===== src/rtl/sisc_pkg.sv =====
// Shared SISC definitions: opcode encodings, addressing mode, instruction
// field geometry and the fetch FSM state type.
package sisc_pkg;

   localparam logic [3:0] NOOP   = 4'd0;
   localparam logic [3:0] LOD    = 4'd1;
   localparam logic [3:0] STR    = 4'd2;
   localparam logic [3:0] SWP    = 4'd3;
   localparam logic [3:0] BRA    = 4'd4;
   localparam logic [3:0] BRR    = 4'd5;
   localparam logic [3:0] BNE    = 4'd6;
   localparam logic [3:0] BNR    = 4'd7;
   localparam logic [3:0] ALU_OP = 4'd8;
   localparam logic [3:0] HLT    = 4'd15;

   localparam logic [3:0] AM_IMM = 4'd8;

   // opcode occupies the top OPCODE_W bits, mm the next MM_W bits,
   // imm the low AW bits of the instruction word
   localparam int unsigned OPCODE_W = 4;
   localparam int unsigned MM_W     = 4;
   localparam int unsigned IMM_LSB  = 0;

   typedef enum logic [1:0] {
      ST_IDLE = 2'd0,
      ST_REQ  = 2'd1,
      ST_ERR  = 2'd2
   } fetch_state_t;

endpackage


===== src/rtl/sisc_fetch_unit_if.sv =====
// Instruction-memory read handshake: req/addr out, rdata/ack back.
interface sisc_fetch_unit_if #(
   parameter int unsigned AW = 16,
   parameter int unsigned IW = 32
);
   logic          imem_req;
   logic [AW-1:0] imem_addr;
   logic [IW-1:0] imem_rdata;
   logic          imem_ack;

   modport master (
      output imem_req,
      output imem_addr,
      input  imem_rdata,
      input  imem_ack
   );

   modport slave (
      input  imem_req,
      input  imem_addr,
      output imem_rdata,
      output imem_ack
   );
endinterface


===== src/rtl/sisc_pc_reg.sv =====
// Program counter with next-PC selection: increment, absolute or relative branch.
module sisc_pc_reg
   import sisc_pkg::*;
#(
   parameter int unsigned AW       = 16,
   parameter int unsigned RESET_PC = 0
) (
   input  logic          clk,
   input  logic          rst_f,
   input  logic          pc_rst,
   input  logic          pc_write,
   input  logic          pc_sel,
   input  logic          br_sel,
   input  logic [AW-1:0] imm,
   output logic [AW-1:0] pc
);

   logic [AW-1:0] next_pc;

   // next-PC mux; adders wrap mod 2^AW so imm works as a signed displacement
   always_comb begin
      next_pc = pc + AW'(1);
      if (pc_sel) begin
         next_pc = br_sel ? imm : (pc + imm);
      end
   end

   // PC register: reset > pc_rst > pc_write > hold
   always_ff @(posedge clk) begin
      if (!rst_f) begin
         pc <= AW'(RESET_PC);
      end else if (pc_rst) begin
         pc <= AW'(RESET_PC);
      end else if (pc_write) begin
         pc <= next_pc;
      end
   end

endmodule


===== src/rtl/sisc_fetch_unit.sv =====
// SISC fetch unit: PC, instruction register, imem fetch FSM and watchdog.
module sisc_fetch_unit
   import sisc_pkg::*;
#(
   parameter int unsigned AW       = 16,
   parameter int unsigned IW       = 32,
   parameter int unsigned RESET_PC = 0,
   parameter int unsigned TIMEOUT  = 15
) (
   input  logic                   clk,
   input  logic                   rst_f,
   input  logic                   pc_rst,
   input  logic                   pc_write,
   input  logic                   pc_sel,
   input  logic                   br_sel,
   input  logic                   ir_load,
   sisc_fetch_unit_if.master      imem,
   output logic [AW-1:0]          pc,
   output logic [IW-1:0]          ir,
   output logic [OPCODE_W-1:0]    opcode,
   output logic [MM_W-1:0]        mm,
   output logic                   fetch_busy,
   output logic                   imem_err
);

   localparam int unsigned WDW = $clog2(TIMEOUT + 1);

   fetch_state_t   state, state_next;
   logic [WDW-1:0] wd;
   logic           start_fetch;
   logic           take_ack;
   logic           time_out;
   logic           wd_last;

   assign wd_last = (wd == WDW'(TIMEOUT - 1));

   sisc_pc_reg #(
      .AW       (AW),
      .RESET_PC (RESET_PC)
   ) u_pc_reg (
      .clk      (clk),
      .rst_f    (rst_f),
      .pc_rst   (pc_rst),
      .pc_write (pc_write),
      .pc_sel   (pc_sel),
      .br_sel   (br_sel),
      .imm      (ir[IMM_LSB +: AW]),
      .pc       (pc)
   );

   // fetch FSM state register
   always_ff @(posedge clk) begin
      if (!rst_f) begin
         state <= ST_IDLE;
      end else begin
         state <= state_next;
      end
   end

   // fetch FSM transitions; pc_rst dominates so it aborts REQ and clears ERR
   always_comb begin
      state_next = state;
      unique case (state)
         ST_IDLE: if (!pc_rst && ir_load) state_next = ST_REQ;
         ST_REQ: begin
            if (pc_rst || imem.imem_ack) state_next = ST_IDLE;
            else if (wd_last)            state_next = ST_ERR;
         end
         ST_ERR:  if (pc_rst) state_next = ST_IDLE;
         default: state_next = ST_IDLE;
      endcase
   end

   // FSM outputs and datapath enables decoded from the current state
   always_comb begin
      imem.imem_req = (state == ST_REQ);
      fetch_busy    = (state == ST_REQ);
      imem_err      = (state == ST_ERR);
      start_fetch   = (state == ST_IDLE) && ir_load && !pc_rst;
      take_ack      = (state == ST_REQ) && !pc_rst && imem.imem_ack;
      time_out      = (state == ST_REQ) && !pc_rst && !imem.imem_ack && wd_last;
   end

   // fetch address latch, watchdog counter and instruction register
   always_ff @(posedge clk) begin
      if (!rst_f) begin
         imem.imem_addr <= '0;
         wd             <= '0;
         ir             <= '0;
      end else begin
         if (start_fetch) begin
            imem.imem_addr <= pc;
            wd             <= '0;
         end else if (state == ST_REQ && !imem.imem_ack) begin
            wd <= wd + WDW'(1);
         end
         if (take_ack) begin
            ir <= imem.imem_rdata;
         end else if (time_out) begin
            ir <= '0;
         end
      end
   end

   assign opcode = ir[IW-1 -: OPCODE_W];
   assign mm     = ir[IW-OPCODE_W-1 -: MM_W];

endmodule


===== src/flat_wrapper.sv =====
// flat-port wrapper written by rule: the top's interface ports become plain ports
module sisc_fetch_unit_flat import sisc_pkg::*;
#(
   parameter int unsigned AW       = 16,
   parameter int unsigned IW       = 32,
   parameter int unsigned RESET_PC = 0,
   parameter int unsigned TIMEOUT  = 15
)
  (clk, rst_f, pc_rst, pc_write, pc_sel, br_sel, ir_load, pc, ir, opcode, mm, fetch_busy, imem_err, imem_imem_req, imem_imem_addr, imem_imem_rdata, imem_imem_ack);
  sisc_fetch_unit_if #(.AW(AW), .IW(IW)) imem_i ();
  input  logic clk;
  input  logic rst_f;
  input  logic pc_rst;
  input  logic pc_write;
  input  logic pc_sel;
  input  logic br_sel;
  input  logic ir_load;
  output logic [AW-1:0] pc;
  output logic [IW-1:0] ir;
  output logic [OPCODE_W-1:0] opcode;
  output logic [MM_W-1:0] mm;
  output logic fetch_busy;
  output logic imem_err;
  output wire logic [$bits(imem_i.imem_req)-1:0] imem_imem_req;
  output wire logic [$bits(imem_i.imem_addr)-1:0] imem_imem_addr;
  input wire logic [$bits(imem_i.imem_rdata)-1:0] imem_imem_rdata;
  input wire logic [$bits(imem_i.imem_ack)-1:0] imem_imem_ack;
  assign imem_imem_req = imem_i.imem_req;
  assign imem_imem_addr = imem_i.imem_addr;
  assign imem_i.imem_rdata = imem_imem_rdata;
  assign imem_i.imem_ack = imem_imem_ack;
  sisc_fetch_unit #(.AW(AW), .IW(IW), .RESET_PC(RESET_PC), .TIMEOUT(TIMEOUT)) u_core (.clk(clk), .rst_f(rst_f), .pc_rst(pc_rst), .pc_write(pc_write), .pc_sel(pc_sel), .br_sel(br_sel), .ir_load(ir_load), .imem(imem_i), .pc(pc), .ir(ir), .opcode(opcode), .mm(mm), .fetch_busy(fetch_busy), .imem_err(imem_err));
endmodule

===== config.mk =====
export PLATFORM = asap7
export DESIGN_NAME = sisc_fetch_unit_flat
export DESIGN_NICKNAME = d
export VERILOG_FILES = /design/src/rtl/sisc_pkg.sv /design/src/rtl/sisc_fetch_unit_if.sv /design/src/rtl/sisc_pc_reg.sv /design/src/rtl/sisc_fetch_unit.sv /design/src/flat_wrapper.sv
export SDC_FILE = /design/constraint.sdc
export NUM_CORES = 1
export LEC_CHECK = 0
export BUFFER_PORTS_ARGS = -buffer_cell BUFx4_ASAP7_75t_R
export CAP_MARGIN = 20
export CORE_UTILIZATION = 35
export CORNER = TC
export CTS_CLUSTER_SIZE = 30
export DETAILED_ROUTE_END_ITERATION = 7
export GPL_ROUTABILITY_DRIVEN = 0
export PLACE_DENSITY = 0.67
export SLEW_MARGIN = 20
export SYNTH_ARGS = -nofsm -noshare
export SYNTH_HDL_FRONTEND = slang
export SYNTH_SLANG_ARGS = --single-unit

===== constraint.sdc =====
# times in ps, capacitances in fF
create_clock -name clk -period 432 [get_ports clk]
set_clock_uncertainty 10 [all_clocks]
set_input_delay 21.6 -clock clk [delete_from_list [all_inputs] [get_ports clk]]
set_output_delay 21.6 -clock clk [all_outputs]
set_load 0.5 [all_outputs]

==> impl_metrics.env, run 1 <==
export IMPL_cts_made_buffers=9
export IMPL_run_status="finished clean"
export IMPL_cts_tree="done"
export IMPL_postSynthAreaPerCell_sq_um=0.121
export IMPL_postCtsSetupRepairBufs=0
export IMPL_die_w_microns=15.9
export IMPL_nNetsFinal=718
export IMPL_min_delay_path_class="input port to flop"
export IMPL_hpwlAfterDp_mm=1.21
export IMPL_critPathSlowestCell="OR5x1_ASAP7_75t_R"
export IMPL_routed_wl_m3_microns=710
export IMPL_final_antenna_net_count=0
export IMPL_dp_cells=735
export IMPL_m2Wirelength_microns=629
export IMPL_cts_root_to_sink_buffers=2
export IMPL_clk_transition_reported_paths_ps=25
export IMPL_grt_pass1_wl_mm=2.42
export IMPL_post_route_min_period_ps=365
export IMPL_setup_tns_ps=0
export IMPL_cp_cell_sequence="OR4x1 -> OR5x1 -> OR4x1 -> XNOR2x1 -> OA21x2 -> AO221x1 -> AOI21x1"
export IMPL_area_growth_synth_to_final_pct=23.0
export IMPL_post_synth_most_frequent_cells="INVx1_ASAP7_75t_R, DFFHQNx1_ASAP7_75t_R, AND2x2_ASAP7_75t_R"
export IMPL_route_detailed_drc=0
export IMPL_tightest_slew_ps=170
export IMPL_data_arrival_time_of_the_critical_path_ps=408
export IMPL_unrepaired_setup_endpoints_after_global_routing="no"
export IMPL_grt_start_max_net_pins=56
export IMPL_share_of_final_layout_standard_cells_stronger_than_drive_strength_1_pct=49.7
export IMPL_syn_area_sq_um=68.0
export IMPL_relSlewSlack_pct=46.8
export IMPL_achievable_frequency_mhz=2740
export IMPL_diodes=0
export IMPL_crit_type="flop to flop"
export IMPL_post_cts_resized_instances=0
export IMPL_worst_path_max_fanout=6
export IMPL_cts_hold_repair_buffers=33
export IMPL_asyncSetResetFlopFracSynth_pct=0
export IMPL_grt_pass1_vias=5021
export IMPL_cts_root_buf="BUFx4_ASAP7_75t_R"
export IMPL_effective_utilization_at_floorplan_pct=35.6
export IMPL_synth_top_area_share_pct=30.0
export IMPL_dominantRegCellSynth="DFFHQNx1_ASAP7_75t_R"
export IMPL_initial_detailed_routing_violation_count=148
export IMPL_postRouteWirelength_mm=1.53
export IMPL_cts_sinks=70
export IMPL_synth_sequential_area_ratio_pct=30.0
export IMPL_ir_drop_mv=1.54
export IMPL_io_pins=115
export IMPL_timing_critical_path_slowest_cell_delay_ps=72
export IMPL_m4_wirelength_microns=143
export IMPL_synth_distinct_cells=38
export IMPL_netlist_instances=561
export IMPL_postSynthNetCount=602
export IMPL_cap_viol_max_count=0
export IMPL_final_max_slew_viol_count=0
export IMPL_fp_dieH_microns=15.9
export IMPL_num_vias=5216
export IMPL_power_density_cell_area_mw_per_mm2=4790
export IMPL_synth_most_common_cell="INVx1_ASAP7_75t_R"
export IMPL_yosys_area_top_type="DFFHQNx1_ASAP7_75t_R"
export IMPL_leakage_uw=0.0869
export IMPL_path_buf_inv=0
export IMPL_globalRouteTotalUtil_pct=7.55
export IMPL_cts_htree_levels=3
export IMPL_ys_top_cells_by_area="DFFHQNx1_ASAP7_75t_R, AND2x2_ASAP7_75t_R, AO22x1_ASAP7_75t_R, NAND2x1_ASAP7_75t_R, BUFx2_ASAP7_75t_R"
export IMPL_io_buffers=114
export IMPL_flip_flop_and_latch_count_after_synthesis=70
export IMPL_area_of_the_die_sq_um=254
export IMPL_final_cell_count_no_fill=784
export IMPL_final_setup_viol_count=0
export IMPL_post_detailed_route_via_to_cell_ratio=6.65
export IMPL_yosys_warnings=1
export IMPL_report_final_hold_viol_count=0
export IMPL_clk_insertion_delay_late_ps=65
export IMPL_final_min_period_over_clock_period_pct=84.6
export IMPL_drt_pass1_iter_count=4
export IMPL_globalRouteOverflowTotal=0
export IMPL_worstSetupEndpointType="flop"
export IMPL_worst_path_most_repeated_cell="OR4x1_ASAP7_75t_R"
export IMPL_worstSetupStartpointType="flop"
export IMPL_timing_critical_path_max_delay_family="simple AND/OR/NAND/NOR gates"
export IMPL_route_detailed_wl_per_inst_microns=1.96
export IMPL_fp_row_count=51
export IMPL_timing_critical_path_required_ps=475
export IMPL_floorplan_core_area_sq_um=191
-- worst reg2reg max path: stages (launching register included) --
cell                  delay, ps
DFFHQNx1_ASAP7_75t_R         57
OR4x1_ASAP7_75t_R            60
OR5x1_ASAP7_75t_R            73
OR4x1_ASAP7_75t_R            54
XNOR2x1_ASAP7_75t_R          27
OA21x2_ASAP7_75t_R           27
AO221x1_ASAP7_75t_R          31
AOI21x1_ASAP7_75t_R          14
-- power breakdown --
group          internal, uW  switching [uW]  leakage, uW
Clock                  59.8            71.8      0.00204
Sequential              198            4.19       0.0155
Combinational          38.4            28.3       0.0694
Total                   296             104       0.0869
-- layer usage --
| metal | GRT usage, % | share of wire, % | vias up |
|---|---|---|---|
| M1 | - | - | 2105 |
| M2 | 17.4 | 41 | 2750 |
| M3 | 14.7 | 46 | 292 |
| M4 | 3.11 | 9.3 | 69 |
| M5 | 1.57 | 3.2 | 0 |
| M6 | 0 | 0 | 0 |
| M7 | 0 | 0 | - |
-- worst paths after layout --
check	start	to	slack [ps]	depth (start not counted)
min reg2reg	u_core.wd[1]	u_core.wd[1]	62	2
max	u_core.u_pc_reg.pc[3]	u_core.u_pc_reg.pc[14]	67	7
max reg2reg	u_core.u_pc_reg.pc[3]	u_core.u_pc_reg.pc[14]	67	7
min	imem_imem_ack	u_core.wd[0]	4	4
-- kinds of logic after synthesis --
group / count (synthesis) / synth area share, %
and+or+nand+nor: 176 / 23.6
AOI/OAI and AO/OA: 143 / 25.6
xor gates and xnor gates: 34 / 8.08
DFF: 70 / 30.0
adders and majority gates: 9 / 1.84
buffers and inverters: 129 / 10.8
-- cells in the final DEF (no fill, tap or decap), drive strengths merged --
cell and n:
AO32 1, OR3 12, OA211 24, AND4 8, BUF 170, OAI21 11, AO211 1, NAND3 3
XOR2 16, INV 80, AO21 21, OR4 13, OA31 3, FA 1, AOI22 2, OA222 1
AOI211 2, OA21 23, DFFHQN 70, AO222 2, OR2 15, AOI21 6, OR5 3, NAND2 46
AO31 1, XNOR2 18, OA22 5, AO22 34, OAI22 3, NOR2 11, AND3 13, AND2 51
MAJ 8, NOR3 1, AO221 3
-- state kept, by name, indices dropped and copies added (netlist names) --
name and cells:
u_core.imem.imem_addr 16, u_core.ir 32, u_core.state 2, u_core.u_pc_reg.pc 16, u_core.wd 4
-- per-stage QoR --
step / cell area [sq um] / hold slack [ps] / power, uW / worst slack, ps / utilization [%]
floorplan: 68.0 / 37.2 / 251 / 68.2 / -
global placement: 79.6 / 59.2 / 272 / 77.1 / 41.6
detailed placement: 79.6 / 61.7 / 272 / 71.9 / 41.6
CTS: 83.7 / 0.753 / 403 / 69.6 / 43.8
global route: 83.7 / 0.0355 / 412 / 56.8 / 43.8
finish: 83.7 / 4.01 / 400 / 66.7 / 43.8
-- final cells by class --
class / count / area [sq um]
sequential: 70 / 20.4
tap: 102 / 2.97
fill: 951 / 107
clock buffer: 12 / 1.36
clock inverter: 4 / 0.335
inverter: 76 / 3.32
multi-input combinational: 362 / 40.3
timing repair buffer: 158 / 15.0
No activity file was read; power rests on OpenSTA's default activity.
==> inputs of run 2 (changes only) <==
Settings changed: PLACE_DENSITY 0.67 to 0.69.
Clock period 432 ps to 310 ps, I/O delays scaled along.
==> impl_metrics.env, run 2 (same netlist as run 1, synthesis figures left out) <==
export IMPL_run_status="complete, but fails checks"
export IMPL_violations="negative setup slack"
export IMPL_final_setup_viol_count=10
export IMPL_io_buffers=114
export IMPL_drt_pass1_iter_count=4
export IMPL_crit_type="flop to flop"
export IMPL_worst_r2r_cell_count=7
export IMPL_effective_utilization_at_floorplan_pct=35.6
export IMPL_relSlewSlack_pct=61.2
export IMPL_clk_insertion_delay_late_ps=64
export IMPL_final_min_period_over_clock_period_pct=110
export IMPL_hpwlAfterDp_mm=1.27
export IMPL_grt_start_max_net_pins=56
export IMPL_cts_htree_levels=3
export IMPL_globalRoutem2Util_pct=18.8
export IMPL_globalRouteTotalUtil_pct=7.99
export IMPL_timing_critical_path_slowest_cell_delay_ps=68
export IMPL_post_detailed_route_via_to_cell_ratio=6.49
export IMPL_cts_root_to_sink_buffers=2
export IMPL_worst_path_max_fanout=4
export IMPL_cts_sinks=70
export IMPL_mostFrequentLayoutCell="BUFx4_ASAP7_75t_R"
export IMPL_grtUsagem4_pct=2.21
export IMPL_critPathSlowestCell="DFFHQNx1_ASAP7_75t_R"
export IMPL_unrepaired_setup_endpoints_after_global_routing="yes"
export IMPL_fp_dieH_microns=15.9
export IMPL_timing_critical_path_max_delay_family="simple AND/OR/NAND/NOR gates"
export IMPL_globalRouteOverflowTotal=0
export IMPL_fin_worst_hold_slack_ps=1.71
export IMPL_num_vias=5470
export IMPL_registers_top_by_ff_count="u_core.ir"
export IMPL_worst_slack_ps=-31.5
export IMPL_final_antenna_net_count=0
export IMPL_diodes=0
export IMPL_gr_usage_m3_pct=15.9
export IMPL_crit_reg2reg_capture="u_core.u_pc_reg.pc[14]"
export IMPL_cp_cell_sequence="OR4x1 -> OR5x1 -> OR4x1 -> XNOR2x1 -> OA21x2 -> AO221x1 -> AOI21x1"
export IMPL_gr_max_usage_layer="M2"
export IMPL_achievable_frequency_mhz=2930
export IMPL_largest_registers="u_core.ir x32, u_core.imem.imem_addr x16, u_core.u_pc_reg.pc x16"
export IMPL_totalPowerFinal_uw=579
export IMPL_worst_path_most_repeated_cell="OR4x1_ASAP7_75t_R"
export IMPL_ir_drop_mv=2.08
export IMPL_route_detailed_wl_per_inst_microns=1.95
export IMPL_leakage_uw=0.0987
export IMPL_most_common_layout_cells="BUFx4_ASAP7_75t_R, INVx1_ASAP7_75t_R, DFFHQNx1_ASAP7_75t_R"
export IMPL_post_route_min_period_ps=341
export IMPL_cts_root_buf="BUFx4_ASAP7_75t_R"
export IMPL_cap_viol_max_count=0
export IMPL_path_buf_inv=0
export IMPL_io_pins=115
export IMPL_cts_tree="done"
export IMPL_nNetsFinal=777
export IMPL_route_detailed_drc=0
export IMPL_grt_pass1_wl_mm=2.60
export IMPL_initial_detailed_routing_violation_count=118
export IMPL_data_arrival_time_of_the_critical_path_ps=382
export IMPL_share_of_final_layout_standard_cells_stronger_than_drive_strength_1_pct=54.4
export IMPL_floorplan_core_area_sq_um=191
export IMPL_hp_start="imem_imem_rdata[9]"
export IMPL_min_delay_path_class="input port to flop"
export IMPL_area_growth_synth_to_final_pct=31.2
export IMPL_power_density_cell_area_mw_per_mm2=6490
export IMPL_grt_pass1_vias=5381
export IMPL_min_delay_worst_endpoint="u_core.ir[9]"
export IMPL_final_max_slew_viol_count=0
export IMPL_worst_hold_path_num_cells=4
export IMPL_die_w_microns=15.9
export IMPL_area_of_the_die_sq_um=254
export IMPL_final_cell_count_no_fill=843
export IMPL_worstSetupStartpointType="flop"
export IMPL_worstSetupEndpointType="flop"
export IMPL_report_final_hold_viol_count=0
export IMPL_fp_row_count=51
export IMPL_largest_register_ffs=32
export IMPL_clk_transition_reported_paths_ps=24
export IMPL_postRouteWirelength_mm=1.65
export IMPL_tightest_slew_ps=124
export IMPL_reg2reg_from="u_core.u_pc_reg.pc[1]"
export IMPL_rrSetupSlack_ps=-31
export IMPL_cts_made_buffers=9
export IMPL_timing_critical_path_required_ps=350
export IMPL_dp_cells=777
==> run 2: cell types whose count changed in the layout (fill, tap and decap cells not counted), moves of 3 or more <==
| cell | previous run | this run |
|---|---|---|
| BUFx3_ASAP7_75t_R | 11 | 54 |
| BUFx2_ASAP7_75t_R | 33 | 45 |
| BUFx6f_ASAP7_75t_R | 0 | 5 |
| INVx3_ASAP7_75t_R | 3 | 0 |
==> run 2: per-layer routing <==
metal / vias to the layer above / part of all wire, % / routed length, microns
M1: 2222 / - / -
M7: - / 0 / 0
M6: 0 / 0 / 0
M2: 2849 / 40 / 661
M5: 0 / 3.5 / 58
M3: 325 / 47 / 776
M4: 74 / 9.0 / 148
==> run 2: power by group <==
| group | internal [uW] | switching (uW) | leakage, uW |
|---|---|---|---|
| Clock | 98.9 | 98.3 | 0.00223 |
| Combinational | 58.9 | 42.6 | 0.0810 |
| Sequential | 276 | 4.47 | 0.0155 |
| Total | 434 | 145 | 0.0987 |
==> run 2: metrics by stage <==
step	instance area (sq um)	util, %	worst slack [ps]	setup TNS [ps]
finish	89.2	46.7	-31.5	-173
global route	89.2	46.7	-40.1	-278
CTS	88.4	46.2	-29.1	-156
detailed placement	83.4	43.7	-38.4	-269
global placement	83.4	43.7	-33.4	-217
floorplan	68.0	-	-53.7	-282
==> run 2: worst reg2reg max path, delay by kind of cell (launching register included) <==
kind            cells  stage delay (ps)
simple gates        3              153
flops               1               68
compound gates      3               72
xor+xnor            1               26
==> run 2: cell type report <==
| cell class | count | area, sq um |
|---|---|---|
| Clock buffer | 15 | 1.71 |
| Clock inverter | 1 | 0.102 |
| Fill cell | 993 | 102 |
| Inverter | 76 | 3.34 |
| Multi-Input combinational cell | 362 | 40.4 |
| Sequential cell | 70 | 20.4 |
| Tap cell | 102 | 2.97 |
| Timing Repair Buffer | 217 | 20.3 |
==> run 2: how the worst max path moves through the flow <==
stage	startpoint	to	slack [ps]	depth (start not counted)
after floorplan	u_core.u_pc_reg.pc[3]	u_core.u_pc_reg.pc[14]	-54	8
after global placement	u_core.u_pc_reg.pc[1]	u_core.u_pc_reg.pc[6]	-33	9
after detailed placement	u_core.u_pc_reg.pc[1]	u_core.u_pc_reg.pc[10]	-38	9
after CTS	u_core.u_pc_reg.pc[1]	u_core.u_pc_reg.pc[14]	-29	7
after global routing	u_core.u_pc_reg.pc[1]	u_core.u_pc_reg.pc[14]	-40	7
final	u_core.u_pc_reg.pc[1]	u_core.u_pc_reg.pc[14]	-31	7
==> run 2: what timing repair did <==
action | in CTS | in global routing
resized for setup | 6 | 1
hold buffers | 35 | 8
setup buffers | 6 | 3
endpoints found under the setup margin | 13 | 13
hold endpoints to repair | 34 | 8
pin swaps | 14 | 12
==> inputs of run 3 (changes only) <==
Settings changed: SYNTH_HIERARCHICAL from default to 1, SYNTH_MINIMUM_KEEP_SIZE from default to 0.
==> impl_metrics.env, run 3 <==
export IMPL_yosys_area_share_adder_pct=2.17
export IMPL_area_used_by_multi_input_combinational_logic_sq_um=36.8
export IMPL_final_min_period_over_clock_period_pct=131
export IMPL_globalRouteOverflowTotal=0
export IMPL_hp_start="imem_imem_rdata[25]"
export IMPL_final_max_slew_viol_count=0
export IMPL_largest_register_ffs=32
export IMPL_mostFrequentLayoutCell="BUFx4_ASAP7_75t_R"
export IMPL_synth_top_area_share_pct=31.9
export IMPL_timing_critical_path_required_ps=360
export IMPL_reg2reg_from="u_core/u_pc_reg/pc[0]"
export IMPL_cts_tree="done"
export IMPL_tightest_slew_ps=147
export IMPL_share_of_final_layout_standard_cells_stronger_than_drive_strength_1_pct=58.7
export IMPL_fp_dieH_microns=15.5
export IMPL_hpwlAfterDp_mm=1.32
export IMPL_worstSetupStartpointType="flop"
export IMPL_grtUsagem4_pct=2.94
export IMPL_ir_drop_mv=2.78
export IMPL_relSlewSlack_pct=54.0
export IMPL_route_detailed_wl_per_inst_microns=1.99
export IMPL_seqPwrFrac_pct=47.4
export IMPL_yosys_warnings=34
export IMPL_report_final_hold_viol_count=0
export IMPL_route_detailed_drc=0
export IMPL_initial_detailed_routing_violation_count=130
export IMPL_min_delay_worst_endpoint="u_core/ir[25]"
export IMPL_synth_most_common_cell="INVx1_ASAP7_75t_R"
export IMPL_cts_htree_levels=3
export IMPL_clk_insertion_delay_late_ps=65
export IMPL_gr_max_usage_layer="M3"
export IMPL_post_route_min_period_ps=406
export IMPL_largest_family_of_logic_cells_by_synthesized_area="compound AO/OA/AOI/OAI gates"
export IMPL_nNetsFinal=849
export IMPL_netlist_instances=526
export IMPL_clk_transition_reported_paths_ps=26
export IMPL_rrSetupSlack_ps=-96
export IMPL_achievable_frequency_mhz=2460
export IMPL_grt_pass1_wl_mm=2.86
export IMPL_largest_registers="u_core/ir x32, u_core/imem.imem_addr x16, u_core/u_pc_reg/pc x16"
export IMPL_data_arrival_time_of_the_critical_path_ps=456
export IMPL_postRouteWirelength_mm=1.81
export IMPL_yosys_area_top_type="DFFHQNx1_ASAP7_75t_R"
export IMPL_internal_power_uw=425
export IMPL_worst_hold_path_num_cells=4
export IMPL_post_synth_most_frequent_cells="INVx1_ASAP7_75t_R, DFFHQNx1_ASAP7_75t_R, AO32x1_ASAP7_75t_R, BUFx2_ASAP7_75t_R, AND2x2_ASAP7_75t_R"
export IMPL_globalRouteTotalUtil_pct=9.08
export IMPL_flip_flop_and_latch_count_after_synthesis=70
export IMPL_violations="negative setup slack"
export IMPL_leakage_uw=0.108
export IMPL_power_share_switching_pct=28.1
export IMPL_cts_root_to_sink_buffers=2
export IMPL_io_pins=115
export IMPL_floorplan_core_area_sq_um=178
export IMPL_totalPowerFinal_uw=592
export IMPL_cap_viol_max_count=0
export IMPL_synth_distinct_cells=37
export IMPL_unrepaired_setup_endpoints_after_global_routing="yes"
export IMPL_grt_start_max_net_pins=35
export IMPL_run_status="complete, but fails checks"
export IMPL_postSynthNetCount=567
export IMPL_registers_top_by_ff_count="u_core/ir"
export IMPL_grt_pass1_vias=5899
export IMPL_post_dp_cell_area_sq_um=83.3
export IMPL_syn_area_sq_um=63.9
export IMPL_cts_root_buf="BUFx4_ASAP7_75t_R"
export IMPL_dominantRegCellSynth="DFFHQNx1_ASAP7_75t_R"
export IMPL_worst_slack_ps=-96.3
export IMPL_die_w_microns=15.5
export IMPL_combinationalPowerShare_pct=20.4
export IMPL_globalRoutem2Util_pct=19.1
export IMPL_cts_sinks=70
export IMPL_synth_sequential_area_ratio_pct=31.9
export IMPL_worstSetupEndpointType="flop"
export IMPL_io_buffers=114
export IMPL_effective_utilization_at_floorplan_pct=35.9
export IMPL_diodes=0
export IMPL_min_delay_path_class="input port to flop"
export IMPL_synth_xor_area_share_pct=7.28
export IMPL_yosys_area_share_simple_pct=21.3
export IMPL_crit_type="flop to flop"
export IMPL_ff_latch_area_sq_um=20.4
export IMPL_power_density_cell_area_mw_per_mm2=6330
export IMPL_ys_top_cells_by_area="DFFHQNx1_ASAP7_75t_R, AO32x1_ASAP7_75t_R, XNOR2x2_ASAP7_75t_R, INVx1_ASAP7_75t_R, OA211x2_ASAP7_75t_R"
export IMPL_gr_usage_m3_pct=19.2
export IMPL_num_vias=6112
export IMPL_area_of_the_die_sq_um=241
export IMPL_area_growth_synth_to_final_pct=46.3
export IMPL_power_clock_fraction_pct=32.3
export IMPL_asyncSetResetFlopFracSynth_pct=0
export IMPL_synth_compound_area_share_pct=26.4
export IMPL_worst_r2r_cell_count=12
export IMPL_final_antenna_net_count=0
export IMPL_post_layout_instance_area_sq_um=93.5
export IMPL_final_setup_viol_count=13
export IMPL_crit_reg2reg_capture="u_core/u_pc_reg/pc[14]"
export IMPL_net_switching_power_uw=166
export IMPL_drt_pass1_iter_count=4
export IMPL_postSynthAreaPerCell_sq_um=0.122
export IMPL_cts_made_buffers=9
export IMPL_worst_path_max_fanout=5
export IMPL_fp_row_count=49
export IMPL_fillerInstances=872
export IMPL_most_common_layout_cells="BUFx4_ASAP7_75t_R, BUFx3_ASAP7_75t_R, BUFx2_ASAP7_75t_R"
export IMPL_post_detailed_route_via_to_cell_ratio=6.71
run 3: cell count changes after synthesis, sizes merged, moves of 13 or more:
cell | before | now
AND2 | 51 | 32
AO22 | 34 | 5
AO32 | 1 | 34
BUF | 53 | 40
NAND2 | 46 | 16
OR2 | 15 | 29
run 3: cell type report:
cell class                 instances  area share (%)
inverter                          86            4.10
sequential                        70            21.8
tap                               98            3.06
multi-input combinational        331            39.3
clock buffer                      10            1.20
timing repair buffer             310            29.4
clock inverter                     6            1.11
run 3: what timing repair did:
item,4_1_cts,5_1_grt
hold buffers,80,14
pin swaps,19,22
endpoints found under the setup margin,13,20
setup buffers,7,3
cloned,0,1
gates resized for setup,4,1
hold endpoints to repair,45,14
run 3: critical path: stages, from the launching register on:
cell	delay (ps)
DFFHQNx1_ASAP7_75t_R	62
INVx2_ASAP7_75t_R	12
AND2x4_ASAP7_75t_R	21
FAx1_ASAP7_75t_R	25
INVx1_ASAP7_75t_R	14
MAJx2_ASAP7_75t_R	29
AO221x1_ASAP7_75t_R	27
OA211x2_ASAP7_75t_R	38
AOI221x1_ASAP7_75t_R	38
OA33x2_ASAP7_75t_R	39
AND3x1_ASAP7_75t_R	26
XNOR2x2_ASAP7_75t_R	35
OA21x2_ASAP7_75t_R	23
run 3: kinds of logic (layout without fill, tap and decap cells):
group           Yosys count  after routing
fa+ha+maj                10             10
simple gates            146            146
xor+xnor                 29             29
flops                    70             70
compound gates          145            146
buf+inv                 126            412
run 3: worst max path at each step:
stage / start / endpoint / slack [ps]
finish: u_core/u_pc_reg/pc[0] / u_core/u_pc_reg/pc[14] / -96
global placement: u_core/u_pc_reg/pc[0] / u_core/u_pc_reg/pc[14] / -99
CTS: u_core/u_pc_reg/pc[0] / u_core/u_pc_reg/pc[14] / -103
floorplan: u_core/u_pc_reg/pc[0] / u_core/u_pc_reg/pc[14] / -121
detailed placement: u_core/u_pc_reg/pc[0] / u_core/u_pc_reg/pc[14] / -102
global route: u_core/u_pc_reg/pc[0] / u_core/u_pc_reg/pc[14] / -106
run 3: stage by stage:
step | cells | utilization [%] | worst slack [ps] | hold slack (ps) | setup TNS, ps
5_1_grt | 911 | 52.6 | -106 | 0.0530 | -1021
3_5_place_dp | 790 | 46.8 | -102 | 40.3 | -980
6_report | 911 | 52.6 | -96.3 | 3.47 | -896
2_1_floorplan | 526 | - | -121 | 15.9 | -923
4_1_cts | 893 | 51.7 | -103 | 0.160 | -833
3_3_place_gp | 790 | 46.8 | -99.1 | 40.1 | -936
run 3: per-layer routing:
| metal | vias up | routed length [microns] |
|---|---|---|
| M1 | 2399 | - |
| M2 | 3296 | 662 |
| M7 | - | 0 |
| M4 | 68 | 147 |
| M6 | 0 | 0 |
| M5 | 0 | 64 |
| M3 | 349 | 937 |
run 3: power groups by stage:
stage	clock network, uW	registers (uW)	logic [uW]
after floorplan	0	291	60.1
after global placement	0	292	98.8
after detailed placement	0	292	99.7
after CTS	195	280	116
after global routing	203	281	126
final	191	280	120
